`src/rtl/cordic_sincos_pipe.sv`:
```
// ============================================================================
//  Module   : cordic_sincos_pipe
//  Purpose  : Fully pipelined fixed-point CORDIC rotator producing cos/sin of
//             a signed Q3 radian angle every enabled clock.
//  Options  : CORDIC_QUAD_EXT_EN extends the input range to [-pi, pi).
//  Revision : 1.0 - initial release
// ============================================================================
`default_nettype none

module cordic_sincos_pipe #(
  parameter int WIDTH  = 22,
  parameter int STAGES = 16
) (
  input  logic             clock,
  input  logic             aclr,
  input  logic             clk_en,
  input  logic             in_valid,
  input  logic [WIDTH-1:0] angle,
  output logic             out_valid,
  output logic [WIDTH-1:0] cos_out,
  output logic [WIDTH-1:0] sin_out
);

  localparam int DW = WIDTH + 2;
  localparam int SH = 32 - WIDTH;

  // Round-to-nearest right shift of a non-negative constant.
  function automatic logic [63:0] rnd_shr(input logic [63:0] v, input int s);
    rnd_shr = ((v << 1) + (64'd1 << s)) >> (s + 1);
  endfunction

  function automatic logic [31:0] atan_q29(input int idx);
    case (idx)
      0:       atan_q29 = 32'd421657428;
      1:       atan_q29 = 32'd248918915;
      2:       atan_q29 = 32'd131521918;
      3:       atan_q29 = 32'd66762579;
      4:       atan_q29 = 32'd33510843;
      5:       atan_q29 = 32'd16771758;
      6:       atan_q29 = 32'd8387925;
      7:       atan_q29 = 32'd4194219;
      8:       atan_q29 = 32'd2097141;
      9:       atan_q29 = 32'd1048575;
      10:      atan_q29 = 32'd524288;
      default: atan_q29 = (idx < 30) ? (32'd1 << (29 - idx)) : 32'd0;
    endcase
  endfunction

  function automatic logic signed [DW-1:0] atan_g(input int idx);
    atan_g = DW'(rnd_shr({32'd0, atan_q29(idx)}, SH) << 2);
  endfunction

  localparam logic [63:0]          K_Q32      = 64'd2608131496;
  localparam logic signed [DW-1:0] X_INIT     = DW'(rnd_shr(K_Q32, SH + 2) << 2);
  localparam logic signed [DW:0]   SAT_HI     = (DW+1)'((64'd1 << (WIDTH - 1)) - 64'd1);
  localparam logic signed [DW:0]   ROUND_HALF = (DW+1)'(2);

  function automatic logic [WIDTH-1:0] round_sat(input logic signed [DW:0] v);
    logic signed [DW:0] r;
    r = v + ROUND_HALF;
    r = r >>> 2;
    if (r > SAT_HI)
      round_sat = SAT_HI[WIDTH-1:0];
    else if (r < -SAT_HI)
      round_sat = (-SAT_HI) & {(DW+1){1'b1}};
    else
      round_sat = r[WIDTH-1:0];
  endfunction

  logic signed [DW-1:0] x_q [0:STAGES];
  logic signed [DW-1:0] x_d [0:STAGES];
  logic signed [DW-1:0] y_q [0:STAGES];
  logic signed [DW-1:0] y_d [0:STAGES];
  logic signed [DW-1:0] z_q [0:STAGES-1];
  logic signed [DW-1:0] z_d [0:STAGES-1];
  logic [STAGES:0]      v_q;
  logic [STAGES:0]      v_d;
  logic signed [WIDTH-1:0] ang_f;

  logic                 out_valid_q;
  logic [WIDTH-1:0]     cos_q, cos_d;
  logic [WIDTH-1:0]     sin_q, sin_d;
  logic signed [DW:0]   xo_w, yo_w;

`ifdef CORDIC_QUAD_EXT_EN
  localparam logic signed [WIDTH-1:0] PI_Q      = WIDTH'(rnd_shr(64'd1686629713, SH));
  localparam logic signed [WIDTH-1:0] HALF_PI_Q = WIDTH'(rnd_shr(64'd843314857, SH));

  logic            neg_w;
  logic [STAGES:0] neg_q;

  // Fold outer half-plane angles by pi; the flag negates the result later.
  always_comb begin
    ang_f = angle;
    neg_w = 1'b0;
    if ($signed(angle) > HALF_PI_Q) begin
      ang_f = $signed(angle) - PI_Q;
      neg_w = 1'b1;
    end else if ($signed(angle) < -HALF_PI_Q) begin
      ang_f = $signed(angle) + PI_Q;
      neg_w = 1'b1;
    end
  end

  always_ff @(posedge clock or posedge aclr) begin
    if (aclr)
      neg_q <= '0;
    else if (clk_en)
      neg_q <= {neg_q[STAGES-1:0], neg_w};
  end
`else
  assign ang_f = angle;
`endif

  always_comb begin
    x_d[0] = X_INIT;
    y_d[0] = '0;
    z_d[0] = {ang_f, 2'b00};
    v_d    = {v_q[STAGES-1:0], in_valid};
    for (int k = 1; k <= STAGES; k++) begin
      if (z_q[k-1][DW-1]) begin
        x_d[k] = x_q[k-1] + (y_q[k-1] >>> (k - 1));
        y_d[k] = y_q[k-1] - (x_q[k-1] >>> (k - 1));
      end else begin
        x_d[k] = x_q[k-1] - (y_q[k-1] >>> (k - 1));
        y_d[k] = y_q[k-1] + (x_q[k-1] >>> (k - 1));
      end
    end
    // The last rotation stage needs only the sign of z, so no z register follows it.
    for (int k = 1; k < STAGES; k++) begin
      if (z_q[k-1][DW-1])
        z_d[k] = z_q[k-1] + atan_g(k - 1);
      else
        z_d[k] = z_q[k-1] - atan_g(k - 1);
    end
  end

  always_comb begin
    xo_w = {x_q[STAGES][DW-1], x_q[STAGES]};
    yo_w = {y_q[STAGES][DW-1], y_q[STAGES]};
`ifdef CORDIC_QUAD_EXT_EN
    if (neg_q[STAGES]) begin
      xo_w = -xo_w;
      yo_w = -yo_w;
    end
`endif
    cos_d = round_sat(xo_w);
    sin_d = round_sat(yo_w);
  end

  always_ff @(posedge clock or posedge aclr) begin
    if (aclr) begin
      for (int k = 0; k <= STAGES; k++) begin
        x_q[k] <= '0;
        y_q[k] <= '0;
      end
      for (int k = 0; k < STAGES; k++)
        z_q[k] <= '0;
      v_q         <= '0;
      out_valid_q <= 1'b0;
      cos_q       <= '0;
      sin_q       <= '0;
    end else if (clk_en) begin
      for (int k = 0; k <= STAGES; k++) begin
        x_q[k] <= x_d[k];
        y_q[k] <= y_d[k];
      end
      for (int k = 0; k < STAGES; k++)
        z_q[k] <= z_d[k];
      v_q         <= v_d;
      out_valid_q <= v_q[STAGES];
      cos_q       <= cos_d;
      sin_q       <= sin_d;
    end
  end

  assign out_valid = out_valid_q;
  assign cos_out   = cos_q;
  assign sin_out   = sin_q;

endmodule

`default_nettype wire

```
`config.mk`:
```
export PLATFORM = asap7
export DESIGN_NAME = cordic_sincos_pipe
export DESIGN_NICKNAME = d
export VERILOG_FILES = /design/src/rtl/cordic_sincos_pipe.sv
export SDC_FILE = /design/constraint.sdc
export NUM_CORES = 2
export LEC_CHECK = 0
export BUFFER_PORTS_ARGS = -buffer_cell BUFx2_ASAP7_75t_R
export CORE_AREA = 2 2 46.5 68.9
export CORNER = TC
export DETAILED_ROUTE_END_ITERATION = 8
export DIE_AREA = 0 0 48.5 70.9
export GPL_TIMING_DRIVEN = 0
export PLACE_DENSITY = 0.76
export SKIP_CTS_REPAIR_TIMING = 1
export SLEW_MARGIN = 0
export SYNTH_ARGS = -nofsm -noshare
export SYNTH_HDL_FRONTEND = slang
export SYNTH_SLANG_ARGS = --single-unit
```
`constraint.sdc`:
```
# times in ps, capacitances in fF
create_clock -name clock -period 3160 [get_ports clock]
set_input_delay 474 -clock clock [delete_from_list [all_inputs] [get_ports clock]]
set_output_delay 474 -clock clock [all_outputs]
set_load 5 [all_outputs]
```
==> results.sh <==
export IMPL_min_period_over_period_pct=26.3
export IMPL_tightest_slew_ps=265
export IMPL_ys_flop_type="DFFASRHQNx1"
export IMPL_wl_m3_um=25300
export IMPL_fp_dieH_um=70.9
export IMPL_place_hpwl_um=36300
export IMPL_grt_remaining_overflow=0
export IMPL_wl_m4_um=4470
export IMPL_cp_buffers_inverters=6
export IMPL_drv_slew=0
export IMPL_ys_warn_count=1
export IMPL_cp_end_kind="asynchronous set/reset pin"
export IMPL_tns_ps=0
export IMPL_start_util_pct=54.8
export IMPL_io_pins=71
export IMPL_area_growth_pct=6.58
export IMPL_globalRoutem2Util_pct=28.4
export IMPL_ys_types=45
export IMPL_rsz0062_at_grt="false"
export IMPL_synth_cells=12600
export IMPL_synth_most_common_cell="XNOR2x2"
export IMPL_crit_family="buffers and inverters"
export IMPL_arrival_ps=958
export IMPL_seq_area_frac_synth_pct=24.5
export IMPL_drc_errors=0
export IMPL_final_design_area_no_fill_um2=1730
export IMPL_synth_area_top_cells="DFFASRHQNx1 (25%), XNOR2x2 (14%), OA21x2 (7.4%)"
export IMPL_synth_area_um2=1620
export IMPL_period_minus_slack_ps=830
export IMPL_finClkSkew_ps=16.4
export IMPL_grt_util_m3_pct=36.1
export IMPL_relSlewSlack_pct=17.3
export IMPL_diodes=0
export IMPL_outcome="complete, no violations"
export IMPL_top_usage_layer="M3"
export IMPL_cts_buffers=57
export IMPL_drt_m2_wl_um=13100
export IMPL_die_area_um2=3440
export IMPL_core_area_um2=2960
export IMPL_crit_slowest_cell="BUFx24"
export IMPL_path_cells="BUFx2, INVx8, BUFx24, BUFx24, BUFx24, BUFx24"
export IMPL_num_vias=124000
export IMPL_ys_top_cells_by_count="XNOR2x2 (1394), OA21x2 (1177), AO21x1 (1082)"
export IMPL_grt_pass1_wl_um=65300
export IMPL_setup_viol=0
export IMPL_hold_violations=0
export IMPL_clock_fmax_mhz=1200
export IMPL_drv_cap=0
export IMPL_crit_path_start_kind="input port"
export IMPL_ys_ff_latch=1050
export IMPL_htree_levels=2
export IMPL_wl_per_cell_um=3.17
export IMPL_ant_nets=0
export IMPL_critPathMaxFanout=98
export IMPL_hp_class="reg2reg"
export IMPL_synthArstFlopShare_pct=100
export IMPL_wirelength_um=45700
export IMPL_path_class="in2async"
export IMPL_clk_path_buf_depth=3
export IMPL_max_stage_delay_ps=59
export IMPL_layout_setup_ws_ps=2330
export IMPL_dr_pass1_iters=5
export IMPL_syn_area_per_cell_um2=0.129
export IMPL_place_gp_congestion=0.667
export IMPL_pre_cts_ws_ps=2291
export IMPL_grt_start_max_net_pins=99
export IMPL_tritoncts="done"
export IMPL_drtIter0Drc=3025
export IMPL_path_clk_slew_ps=18
export IMPL_groute_usage_overall_pct=15.2
export IMPL_cts_sinks=1050
export IMPL_worstPathRequired_ps=3288
export IMPL_synth_top_cell_area_share_pct=24.5
export IMPL_cp_common_cell="BUFx24"
export IMPL_cts_root_buf="BUFx16f"
export IMPL_drive_gt1_share_pct=42.0
export IMPL_postPlaceCellArea_um2=1700
export IMPL_insertion_delay_ps=113
export IMPL_grtUsagem4_pct=2.90
export IMPL_grt_pass1_vias=109000
export IMPL_die_width_um=48.5
export IMPL_yosys_area_top_type="DFFASRHQNx1"
export IMPL_nets=13800
export IMPL_rows=247
export IMPL_port_buffers=69
export IMPL_avgViaCountPerCell=8.62
[cell type report]
type | count | area [µm²]
multi-input combinational | 9850 | 1120
fill | 16000 | 1230
sequential | 1050 | 398
timing repair buffer | 81 | 10.3
clock inverter | 27 | 4.05
inverter | 664 | 29.1
buffer | 989 | 72.3
tie | 1050 | 45.9
clock buffer | 80 | 28.4
tap | 618 | 18.0
[metrics by stage]
| stage | util [%] | instances | hold slack, ps |
|---|---|---|---|
| CTS | 58.4 | 14400 | 55.3 |
| global placement | 57.1 | 14300 | 55.3 |
| floorplan | - | 13600 | 53.7 |
| finish | 58.4 | 14400 | 55.7 |
| global route | 58.4 | 14400 | 57.0 |
| detailed placement | 57.3 | 14300 | 55.7 |
[kinds of logic after synthesis]
| logic type | after synthesis | share of synthesized area, % |
|---|---|---|
| xor gates and xnor gates | 1784 | 17.6 |
| adders and majority gates | 262 | 2.37 |
| other | 1 | 0.00269 |
| AOI/OAI and AO/OA | 3580 | 25.1 |
| buffers and inverters | 1653 | 6.24 |
| DFF | 1050 | 24.5 |
| and+or+nand+nor | 4224 | 24.2 |
[worst register-to-register path, stage by stage, from the launching register on]
cell	delay [ps]
DFFASRHQNx1	88
INVx1	52
BUFx2	51
BUFx2	50
BUFx2	52
BUFx2	46
BUFx2	44
FAx1	63
OR2x2	38
AO21x1	20
AND5x1	41
OA21x2	25
AND3x1	25
OA21x2	29
AND4x1	37
AND5x1	43
AO21x1	19
XNOR2x2	35
OA21x2	24
[worst paths after layout]
path                       startpoint  endpoint  slack, ps  cells past startpoint
hold / removal               z_q[154]  z_q[154]         56                      1
max in group clock           z_q[263]  z_q[238]       2371                     18
hold reg to reg              z_q[154]  z_q[154]         56                      1
setup / recovery                 aclr  x_q[340]       2330                      6
min in group asynchronous        aclr  y_q[165]        382                      2
setup reg to reg             z_q[263]  z_q[238]       2371                     18
[state kept, by name (all words and copies together), names as in the netlist]
name / flops
y_q: 348
cos_out: 22
x_q: 349
out_valid: 1
sin_out: 22
v_q: 17
z_q: 291
[placed cells by master, fill, tap and decap left out, types with 13 or more instances in the layout]
| cell type | instances |
|---|---|
| AND2x2 | 536 |
| AND3x1 | 441 |
| AND4x1 | 300 |
| AND5x1 | 101 |
| AO211x2 | 33 |
| AO21x1 | 1082 |
| AO221x1 | 70 |
| AO22x1 | 60 |
| AO31x2 | 113 |
| AO32x1 | 83 |
| AOI211x1 | 52 |
| AOI21x1 | 220 |
| AOI221x1 | 17 |
| AOI22x1 | 24 |
| BUFx2 | 1059 |
| BUFx24 | 65 |
| DFFASRHQNx1 | 1050 |
| FAx1 | 56 |
| INVx1 | 663 |
| MAJx2 | 206 |
| NAND2x1 | 1021 |
| NAND3x1 | 82 |
| NOR2x1 | 615 |
| NOR3x1 | 55 |
| OA211x2 | 195 |
| OA21x2 | 1177 |
| OA221x2 | 13 |
| OA22x2 | 79 |
| OA31x2 | 68 |
| OA33x2 | 15 |
| OAI21x1 | 227 |
| OAI22x1 | 33 |
| OR2x2 | 382 |
| OR3x1 | 404 |
| OR4x1 | 199 |
| OR5x1 | 87 |
| TIEHIx1 | 1050 |
| XNOR2x2 | 1394 |
| XOR2x2 | 390 |
[per-layer routing]
metal / vias up / part of all wire (%)
M1: 44700 / -
M2: 70300 / 29
M3: 8158 / 55
M4: 1010 / 9.8
M5: 31 / 6.1
M6: 23 / 0.035
M7: - / 0.16
Power is not shown: default switching activity piles up to over one toggle a cycle in this logic, so the estimate is an artifact.
